<file path="config.mk">
export PLATFORM = asap7
export DESIGN_NAME = bin_bcd_seq
export DESIGN_NICKNAME = d
export VERILOG_FILES = /design/src/rtl/bin_bcd_pkg.sv /design/src/rtl/bcd_digit_adj.sv /design/src/rtl/bin_bcd_seq.sv
export SDC_FILE = /design/constraint.sdc
export NUM_CORES = 1
export LEC_CHECK = 0
export ABC_AREA = 1
export ABC_CLOCK_PERIOD_IN_PS = 430
export BUFFER_PORTS_ARGS = -buffer_cell BUFx4_ASAP7_75t_R
export CAP_MARGIN = 10
export CORE_UTILIZATION = 55
export CORNER = TC
export DETAILED_ROUTE_END_ITERATION = 10
export PLACE_DENSITY = 0.86
export SETUP_SLACK_MARGIN = 20.0
export SLEW_MARGIN = 10
export SYNTH_ARGS = -nofsm -noshare
export SYNTH_HDL_FRONTEND = slang
export SYNTH_SLANG_ARGS = --single-unit
</file>
<file path="constraint.sdc">
# times in ps, capacitances in fF
create_clock -name clk -period 430 [get_ports clk]
set_clock_uncertainty 20 [all_clocks]
set_input_delay 21.5 -clock clk [delete_from_list [all_inputs] [get_ports clk]]
set_output_delay 21.5 -clock clk [all_outputs]
set_load 2 [all_outputs]
</file>
<file path="src/rtl/bin_bcd_pkg.sv">
// Shared types and elaboration helpers for the serial binary-to-BCD converter.
package bin_bcd_pkg;

  typedef enum logic [1:0] {
    IDLE  = 2'd0,
    SHIFT = 2'd1,
    DONE  = 2'd2
  } state_t;

  // Decimal digits needed to show the largest unsigned bin_w-bit value.
  function automatic int digits_needed(input int bin_w);
    longint unsigned v;
    int n;
    v = (64'd1 << bin_w) - 64'd1;
    n = 1;
    while (v >= 64'd10) begin
      v = v / 64'd10;
      n = n + 1;
    end
    return n;
  endfunction

endpackage

</file>
<file path="src/rtl/bcd_digit_adj.sv">
// One BCD digit of the double-dabble correction: add 3 when the digit is 5 or more.
module bcd_digit_adj (
  input  logic [3:0] din,
  output logic [3:0] dout
);

  assign dout = (din >= 4'd5) ? din + 4'd3 : din;

endmodule

</file>
<file path="src/rtl/bin_bcd_seq.sv">
// Serial binary-to-BCD converter (shift-and-add-3, one input bit per clock).
// Handshakes: a transfer happens on a rising edge where vld and rdy are both high.
module bin_bcd_seq
  import bin_bcd_pkg::*;
#(
  parameter int BIN_W  = 8,
  parameter int DIGITS = 3
) (
  input  logic                clk,
  input  logic                rst,
  input  logic                din_vld,
  output logic                din_rdy,
  input  logic [BIN_W-1:0]    bin_in,
  output logic                dout_vld,
  input  logic                dout_rdy,
  output logic [4*DIGITS-1:0] bcd_out,
  output logic                ovf,
  output logic                busy,
  output state_t              dbg_state
);

  localparam int BW = 4 * DIGITS;
  localparam int CW = $clog2(BIN_W);

  generate
    if (BIN_W < 2 || BIN_W > 32) begin : g_bad_width
      $fatal(1, "bin_bcd_seq: BIN_W=%0d outside 2..32", BIN_W);
    end
    if (DIGITS < 1 || DIGITS > 10) begin : g_bad_digits
      $fatal(1, "bin_bcd_seq: DIGITS=%0d outside 1..10", DIGITS);
    end
    if (DIGITS < digits_needed(BIN_W)) begin : g_small_digits
      $info("bin_bcd_seq: DIGITS=%0d below %0d needed, large inputs set ovf",
            DIGITS, digits_needed(BIN_W));
    end
  endgenerate

  state_t          state_q, state_d;
  logic [CW-1:0]   cnt_q, cnt_d;
  logic [BIN_W-1:0] sreg_q, sreg_d;
  logic [BW-1:0]   acc_q, acc_d;
  logic [BW-1:0]   bcd_q, bcd_d;
  logic            ovf_q, ovf_d;
  logic [BW-1:0]   adj;

  for (genvar d = 0; d < DIGITS; d++) begin : g_adj
    bcd_digit_adj u_adj (
      .din  (acc_q[4*d +: 4]),
      .dout (adj[4*d +: 4])
    );
  end

  always_comb begin
    state_d = state_q;
    cnt_d   = cnt_q;
    sreg_d  = sreg_q;
    acc_d   = acc_q;
    bcd_d   = bcd_q;
    ovf_d   = ovf_q;
    case (state_q)
      IDLE: begin
        if (din_vld) begin
          sreg_d  = bin_in;
          acc_d   = '0;
          ovf_d   = 1'b0;
          cnt_d   = '0;
          state_d = SHIFT;
        end
      end
      SHIFT: begin
        // The bit leaving the corrected top digit is worth 10**DIGITS.
        acc_d  = {adj[BW-2:0], sreg_q[BIN_W-1]};
        sreg_d = {sreg_q[BIN_W-2:0], 1'b0};
        ovf_d  = ovf_q | adj[BW-1];
        cnt_d  = cnt_q + 1'b1;
        if (cnt_q == CW'(BIN_W - 1)) begin
          state_d = DONE;
          bcd_d   = acc_d;
        end
      end
      DONE: begin
        if (dout_rdy) state_d = IDLE;
      end
      default: state_d = IDLE;
    endcase
  end

  always_ff @(posedge clk or posedge rst) begin
    if (rst) begin
      state_q <= IDLE;
      cnt_q   <= '0;
      sreg_q  <= '0;
      acc_q   <= '0;
      bcd_q   <= '0;
      ovf_q   <= 1'b0;
    end else begin
      state_q <= state_d;
      cnt_q   <= cnt_d;
      sreg_q  <= sreg_d;
      acc_q   <= acc_d;
      bcd_q   <= bcd_d;
      ovf_q   <= ovf_d;
    end
  end

  assign din_rdy   = (state_q == IDLE);
  assign busy      = (state_q == SHIFT);
  assign dout_vld  = (state_q == DONE);
  assign bcd_out   = bcd_q;
  assign ovf       = ovf_q;
  assign dbg_state = state_q;

endmodule
</file>
==> run_results.csv, run 1 <==
group,metric,value,unit
placed_design,portBuffers,29,
power_and_ir_drop,peakVddDrop,3404,µV
placed_design,gp_congestion,0.5548,
logic_synthesis,synth-compound-area-share,0.2151,
power_and_ir_drop,leakagePower,25.06,nW
clock_network,path_clk_slew,36,ps
sta,final_hold_viol_count,2,
clock_network,clkSinkCount,38,
drt,via_per_inst,5.874,
logic_synthesis,synth_warnings,1,
global_route,grt_overflow,0,
logic_synthesis,ys_seq_area_frac,0.4691,
logic_synthesis,synth_top_area_share,0.4691,
sta,fin_crit_sh,0.7539,
logic_synthesis,synth_most_common_cell,"DFFASRHQNx1",
logic_synthesis,synthArstFlopShare,1.000,
drt,ant_nets,0,
logic_synthesis,synth_fa_ha_area_frac,0,
power_and_ir_drop,power.total,0.6389,mW
clock_network,clockBufferDepth,2,
clock_network,htreeDepth,2,
clock_network,clockRootBuffer,"BUFx2",
logic_synthesis,syn_avg_cell_area,0.1462,µm²
layout,stdcell_area,38.30,µm²
logic_synthesis,synth_comb_area_leader,"compound AO/OA/AOI/OAI gates",
placed_design,place_ws,148.0,ps
drt,wl,541,µm
layout,areaGrowthSynthToFinish,24.74,%
worst_setup_path,critPathCaptureType,"output port",
global_route,grt_first_pass_wirelength,883,µm
layout,layout-drive-gt1-share,0.2847,
layout,antenna_cells,0,
sta,setup_tns,0,ps
worst_setup_path,start_kind,"flip-flop",
worst_setup_path,critical_path_class,"flip-flop to output port",
layout,instances_no_fill,349,
floorplanning,io_pins,30,
sta,final_max_slew_viol_count,0,
logic_synthesis,synth-xor-area-share,0.04701,
floorplanning,fp.dieH,9.471,µm
logic_synthesis,synth_cells,210,
drt,post_drt_wl_per_cell,1.550,µm
worst_setup_path,cp.required,389,ps
sta,max_slew_margin,0.3530,
clock_network,clk_latency,53,ps
floorplanning,coreArea,53.93,µm²
worst_setup_path,path_max_fanout,20,
layout,fill_cells,279,
floorplanning,die-width,9.471,µm
layout,utilization,0.7102,
placed_design,placed_area,36.39,µm²
placed_design,dpl.hpwl,362.4,µm
logic_synthesis,synth_top_area_cell,"DFFASRHQNx1",
logic_synthesis,ys_ff_latch,38,
logic_synthesis,synthSimpleGateAreaFrac,0.1918,
placed_design,dp.cells,327,
sta,worst_slew_pin_slew,207.1,ps
logic_synthesis,yosysUniqueCellTypes,25,
sta,period_needed,324.2,ps
global_route,grtUsageTotal,0.07771,
clock_network,cts_setup_buffers,0,
drt,vias,2050,
worst_setup_path,crit_path_start,"dbg_state[1]",
worst_setup_path,r2r_start,"dbg_state[1]",
sta,holdWs,-0.3263,ps
logic_synthesis,ys_top_cells_by_area,"DFFASRHQNx1, NAND2x1, OAI21x1",
sta,setup_slack,105.8,ps
clock_network,cts_tree,"done",
global_route,grt_max_degree,25,
drt,drcViolationCount,0,
logic_synthesis,ys_top_cells_by_count,"DFFASRHQNx1, NAND2x1, INVx1",
global_route,first_global_vias,2012,
hold_path,min_path_type,"primary input to asynchronous set/reset pin",
power_and_ir_drop,p_per_area,16680,nW/µm²
sta,fmax,3.085,GHz
worst_setup_path,arrival,283,ps
job,cap_violations,0,
outcome,status,"finished with violations",
sta,rsz0062_at_grt,"false",
logic_synthesis,netlist_area,30.71,µm²
floorplanning,fp-row-count,27,
drt,drt_pass1_iterations,2,
outcome,violations,"negative hold slack",
layout,nNetsFinal,306,
floorplanning,die_area,89.70,µm²
drt,drtIter0Drc,56,
sta,final-setup-viol-count,0,
floorplanning,start_util,0.5693,
logic_synthesis,ys.flop_type,"DFFASRHQNx1",
clock_network,cts_buffers,5,
[metal layers]
layer / vias up / wire length, µm / global-route usage
M6: 0 / 0 / 0
M1: 789 / - / -
M7: - / 0 / 0
M4: 28 / 44 / 0.02266
M3: 97 / 285 / 0.1633
M2: 1136 / 187 / 0.1633
M5: 0 / 23 / 0.02948
[path summary, 6_finish.rpt]
path | endpoint | slack [ps] | cells after the start
min in group clk | sreg_q[2] | 3 | 5
max in group asynchronous | sreg_q[0] | 287 | 3
worst max-delay path | busy | 106 | 4
worst max register to register | bcd_out[5] | 142 | 5
worst min register to register | bcd_out[0] | 42 | 1
worst min-delay path | acc_q[0] | -0.3 | 2
[power by group]
part / internal, mW / total, mW / leakage (nW) / switching [mW]
Clock: 0.0351 / 0.0694 / 1.06 / 0.0343
Sequential: 0.170 / 0.211 / 6.42 / 0.0411
Combinational: 0.160 / 0.358 / 17.6 / 0.198
[kinds of logic after synthesis]
| group | Yosys count |
|---|---|
| compound gates | 60 |
| xor+xnor | 9 |
| buf+inv | 40 |
| flops | 38 |
| other cells | 1 |
| simple gates | 62 |
[placed cells by master, fill, tap and decap left out, drive strengths merged]
master / synthesis / layout
BUF: 6 / 54
DFFASRHQN: 38 / 38
TIEHI: 1 / 38
INV: 34 / 34
NAND2: 32 / 32
OAI21: 22 / 22
AOI21: 16 / 16
AO21: 16 / 16
NOR2: 11 / 11
XOR2: 9 / 9
AND2: 9 / 9
NOR3: 4 / 4
OAI22: 3 / 3
OR2: 3 / 3
AND3: 2 / 2
OA21: 2 / 2
OR3: 1 / 1
AO22: 1 / 1
[worst max-delay path, stage by stage (launching register included)]
cell and delay (ps):
DFFASRHQNx1 92, INVx3 19, NOR2x2 24, BUFx3 47, BUFx4 42
[cell type report]
cell class              instances  area (µm²)  area share
flip-flops and latches         38       14.41      0.3761
multi-input cells             131       13.94      0.3639
repair buffers                 46       4.243      0.1108
tie cells                      38       1.662     0.04340
inverters                      34       1.589     0.04149
well taps                      54       1.575     0.04111
clock buffers                   8      0.8894     0.02322
[timing repair]
action                                 in CTS  in global routing
gates resized for setup                     0                  0
hold buffers                               13                  1
endpoints found under the hold margin      10                  1
[sequential cells by signal (all words and copies together), names as in the netlist]
signal     count
sreg_q         8
bcd_out       12
dbg_state      2
cnt_q          3
acc_q         12
ovf            1
Power figures use the tool's default switching activity.
==> run 2: changes to the inputs <==
Settings changed: ABC_CLOCK_PERIOD_IN_PS 430 to 340.
Clock period 430 ps to 340 ps, I/O delays scaled along.
==> run 2 against run 1 <==
Count of clock-buffer cells in the layout stayed put. Worst hold slack better by 1.7 ps. Combinational power is 27% higher. Non-clock buffer count is 10 higher. Cell count is 2.9% higher. Final area is 2.2% higher. Largest power group unchanged. Sequential power is 26% higher. Sequential share of layout area is 0.80 points lower. Via count is 0.68% higher. The run now ends clean.
==> run_results.csv, run 2 (synthesis gave the netlist of run 1 again) <==
group,metric,value,unit
outcome,status,"finished clean",
layout,antenna_cells,0,
placed_design,place_ws,64.10,ps
sta,rsz0062_at_grt,"false",
clock_network,clockRootBuffer,"BUFx2",
worst_setup_path,arrival,263,ps
global_route,grt_overflow,0,
sta,setup_slack,40.40,ps
hold_path,min_path_cells,5,
drt,ant_nets,0,
layout,utilization,0.7256,
floorplanning,coreArea,53.93,µm²
power_and_ir_drop,switching_share,0.4226,
layout,layout-drive-gt1-share,0.3082,
floorplanning,die_area,89.70,µm²
drt,drt_pass1_iterations,3,
sta,max_slew_margin,0.6533,
clock_network,clockBufferDepth,2,
drt,wl,495,µm
floorplanning,start_util,0.5693,
clock_network,cts_tree,"done",
sta,fin_crit_sh,0.8812,
placed_design,gp_congestion,0.5503,
sta,setup_tns,0,ps
clock_network,clkSinkCount,38,
worst_setup_path,cp.required,303,ps
floorplanning,io_pins,30,
global_route,grt_first_pass_wirelength,841,µm
power_and_ir_drop,p_switching,0.3413,mW
placed_design,dpl.hpwl,355.3,µm
worst_setup_path,rr_worst_depth,7,
power_and_ir_drop,leakagePower,26.35,nW
drt,via_per_inst,5.749,
clock_network,cts_buffers,5,
drt,drtIter0Drc,31,
sta,final-setup-viol-count,0,
power_and_ir_drop,peakVddDrop,3842,µV
worst_setup_path,path_max_fanout,20,
global_route,first_global_vias,1989,
floorplanning,fp-row-count,27,
power_and_ir_drop,clkPwrFrac,0.108,
power_and_ir_drop,p_seq_frac,0.329,
drt,post_drt_wl_per_cell,1.379,µm
clock_network,htreeDepth,2,
sta,period_needed,299.6,ps
sta,fmax,3.338,GHz
placed_design,placed_area,36.54,µm²
job,cap_violations,0,
power_and_ir_drop,power_frac_comb,0.563,
clock_network,path_clk_slew,36,ps
drt,vias,2064,
layout,final_cell_mix,"DFFASRHQNx1, TIEHIx1, NAND2x1",
sta,final_max_slew_viol_count,0,
clock_network,clk_latency,53,ps
sta,worst_slew_pin_slew,111.0,ps
power_and_ir_drop,internal-power,0.4662,mW
worst_setup_path,critical_path_class,"flip-flop to output port",
placed_design,portBuffers,29,
sta,final_hold_viol_count,0,
drt,drcViolationCount,0,
clock_network,post_cts_resized,0,
layout,areaGrowthSynthToFinish,27.45,%
hold_path,min_path_type,"primary input to flip-flop",
layout,nNetsFinal,316,
layout,stdcell_area,39.13,µm²
floorplanning,die-width,9.471,µm
global_route,grt_max_degree,39,
power_and_ir_drop,p_per_area,20630,nW/µm²
worst_setup_path,start_kind,"flip-flop",
floorplanning,fp.dieH,9.471,µm
worst_setup_path,critPathCaptureType,"output port",
global_route,grtUsageTotal,0.07316,
-- run 2: cell types whose count changed in the layout (fill, tap and decap cells not counted) --
cell    change
BUFx2       +7
BUFx6f      +1
BUFx3       +2
-- run 2: area by class of cell --
type / instances / area, µm²
Clock buffer: 8 / 0.8894
Inverter: 34 / 1.589
Timing Repair Buffer: 56 / 5.074
Fill cell: 272 / 14.80
Sequential cell: 38 / 14.41
Multi-Input combinational cell: 131 / 13.94
Tap cell: 54 / 1.575
Tie cell: 38 / 1.662
-- run 2: stage by stage --
stage,hold WS [ps],power [mW],cells
floorplan,3.743,0.6448,247
detailed placement,29.70,0.7191,328
global placement,29.76,0.7133,328
CTS,0.4361,0.8079,357
global route,0.4390,0.8366,359
finish,1.411,0.8075,359
-- run 2: power by group through the flow --
stage / Sequential (mW) / Combinational (mW) / Clock, mW
detailed placement: 0.271 / 0.448 / 0
floorplan: 0.264 / 0.381 / 0
global route: 0.269 / 0.477 / 0.0909
CTS: 0.267 / 0.454 / 0.0869
finish: 0.266 / 0.455 / 0.0871
global placement: 0.270 / 0.443 / 0
-- run 2: path summary, 6_finish.rpt --
kind / slack [ps] / endpoint / start
worst min register to register: 41 / bcd_out[0] / sreg_q[7]
worst min-delay path: 1 / dbg_state[1] / dout_rdy
worst max-delay path: 40 / busy / dbg_state[0]
max in group asynchronous: 266 / acc_q[7] / rst
worst max register to register: 72 / bcd_out[2] / cnt_q[0]
min in group asynchronous: 2 / sreg_q[2] / rst
-- run 2: layer usage --
layer  track usage  vias to the layer above  routed length [µm]
M5         0.02755                        0                  20
M4         0.02220                       26                  45
M1               -                      809                   -
M3          0.1505                      102                 253
M6               0                        0                   0
M7               0                        -                   0
M2          0.1568                     1127                 176
-- run 2: worst max-delay path, cell delays in order, from the launching register on --
cell and delay (ps):
DFFASRHQNx1 84, NOR2x2 37, BUFx3 46, BUFx4 40
-- run 2: timing repair --
item	CTS	global route
hold buffers	21	0
endpoints found under the hold margin	49	0
setup buffers	0	2
endpoints found under the setup margin	0	1
==> run 3: changes to the inputs <==
Settings changed: CORE_MARGIN set to 2, CORE_UTILIZATION 55 to 58, PLACE_DENSITY 0.86 to 0.89.
==> run 3 against run 2 <==
Cell count fell by 0.56%. Combinational power barely moved. Sequential power barely moved. Largest cell class unchanged. Clock power fell by 4.1%. Worst setup slack improved by 0.63 ps. Fmax rose by 0.21%. Flip-flop and latch count did not move.
==> run_results.csv, run 3 (synthesis gave the netlist of run 1 again) <==
group,metric,value,unit
drt,vias,2127,
outcome,status,"finished clean",
layout,register_area,14.41,µm²
sta,final-setup-viol-count,0,
power_and_ir_drop,p_seq_frac,0.330,
sta,final_hold_viol_count,0,
floorplanning,coreArea,50.42,µm²
placed_design,gp_congestion,0.5515,
global_route,busiest_layer,"M2",
layout,areaGrowthSynthToFinish,26.74,%
global_route,use_m4,0.01860,
power_and_ir_drop,power_frac_comb,0.567,
global_route,m2_usage,0.1196,
global_route,grt_first_pass_wirelength,938,µm
global_route,grtUsageTotal,0.05746,
global_route,m3_usage,0.1168,
clock_network,post_cts_resized,0,
floorplanning,io_pins,30,
placed_design,placed_area,36.33,µm²
global_route,first_global_vias,1988,
sta,final_max_slew_viol_count,0,
drt,post_drt_wl_per_cell,1.577,µm
drt,drt_pass1_iterations,3,
global_route,grt_max_degree,39,
floorplanning,fp-row-count,26,
power_and_ir_drop,p_per_area,20750,nW/µm²
worst_setup_path,cp.required,359,ps
power_and_ir_drop,p_switching,0.3475,mW
sta,setup_tns,0,ps
power_and_ir_drop,clkPwrFrac,0.103,
clock_network,cts_buffers,5,
drt,ant_nets,0,
layout,final_cell_mix,"DFFASRHQNx1, TIEHIx1, NAND2x1",
job,cap_violations,0,
drt,drtIter0Drc,33,
clock_network,clockBufferDepth,2,
sta,fin_crit_sh,0.8793,
placed_design,portBuffers,29,
power_and_ir_drop,switching_share,0.4304,
clock_network,path_clk_slew,37,ps
sta,max_slew_margin,0.5999,
worst_setup_path,critPathCaptureType,"flip-flop",
clock_network,cts_tree,"done",
floorplanning,start_util,0.6090,
layout,multiInputGateArea,13.94,µm²
global_route,grt_overflow,0,
layout,antenna_cells,0,
clock_network,htreeDepth,2,
worst_setup_path,path_max_fanout,17,
power_and_ir_drop,peakVddDrop,4424,µV
floorplanning,fp.dieH,11.28,µm
floorplanning,die_area,127.1,µm²
worst_setup_path,critical_path_class,"flip-flop to flip-flop",
floorplanning,die-width,11.28,µm
drt,drcViolationCount,0,
worst_setup_path,arrival,318,ps
layout,nNetsFinal,316,
power_and_ir_drop,internal-power,0.4599,mW
hold_path,min_path_type,"primary input to flip-flop",
placed_design,dpl.hpwl,394.2,µm
clock_network,clockRootBuffer,"BUFx2",
worst_setup_path,ff2ff_setup_slack,41,ps
sta,rsz0062_at_grt,"false",
clock_network,holdBufCountCts,24,
power_and_ir_drop,leakagePower,25.72,nW
clock_network,cts_setup_buffers,0,
clock_network,clkSinkCount,38,
drt,via_per_inst,5.958,
clock_network,clk_latency,54,ps
drt,wl,563,µm
layout,layout-drive-gt1-share,0.3082,
layout,stdcell_area,38.91,µm²
sta,fmax,3.345,GHz
sta,period_needed,299.0,ps
layout,fill_cells,250,
sta,worst_slew_pin_slew,128.0,ps
worst_setup_path,start_kind,"flip-flop",
-- run 3: final cells by class --
class / instances / area share
Sequential cell: 38 / 0.3702
Tie cell: 38 / 0.04271
Tap cell: 52 / 0.03897
Clock buffer: 7 / 0.01911
Inverter: 34 / 0.04084
Clock inverter: 1 / 0.002248
Timing Repair Buffer: 56 / 0.1278
Multi-Input combinational cell: 131 / 0.3582
-- run 3: power groups by stage --
| stage | logic [mW] | clock network, mW | registers, mW |
|---|---|---|---|
| after CTS | 0.459 | 0.0842 | 0.267 |
| after detailed placement | 0.451 | 0 | 0.271 |
| after global placement | 0.445 | 0 | 0.270 |
| final | 0.457 | 0.0835 | 0.266 |
| after floorplan | 0.381 | 0 | 0.264 |
| after global routing | 0.481 | 0.0874 | 0.271 |
-- run 3: worst max-delay path, stage by stage (launching register included) --
cell         delay [ps]
DFFASRHQNx1          91
INVx3                17
NOR2x2               29
BUFx3                46
NOR2x1               18
AO21x1               26
AOI21x1              12
BUFx2                20
-- run 3: metrics by stage --
stage / instances / power (mW) / setup slack, ps / hold WS, ps / utilization
detailed placement: 325 / 0.7222 / 55.28 / 29.54 / 0.7206
CTS: 357 / 0.8102 / 44.60 / 7.172 / 0.7718
finish: 357 / 0.8073 / 41.04 / 9.761 / 0.7718
global placement: 325 / 0.7145 / 60.46 / 30.29 / 0.7206
floorplan: 247 / 0.6448 / 85.61 / 3.743 / -
global route: 357 / 0.8396 / 31.06 / 8.695 / 0.7718
-- run 3: per-layer routing --
layer  wire (µm)  vias up  share of wire
M7             0        -              0
M6             0        0              0
M5            33        2          0.059
M4            55       29          0.098
M3           285      132           0.51
M2           189     1155           0.34
M1             -      809              -
-- run 3: final timing paths --
path                               from      endpoint  cells after the start
max in group asynchronous           rst      acc_q[8]                      5
hold / removal                  din_vld  dbg_state[0]                      4
setup / recovery           dbg_state[1]     sreg_q[7]                      7
hold reg to reg               sreg_q[7]    bcd_out[0]                      1
setup reg to reg           dbg_state[1]     sreg_q[7]                      7
min in group asynchronous           rst    bcd_out[0]                      5
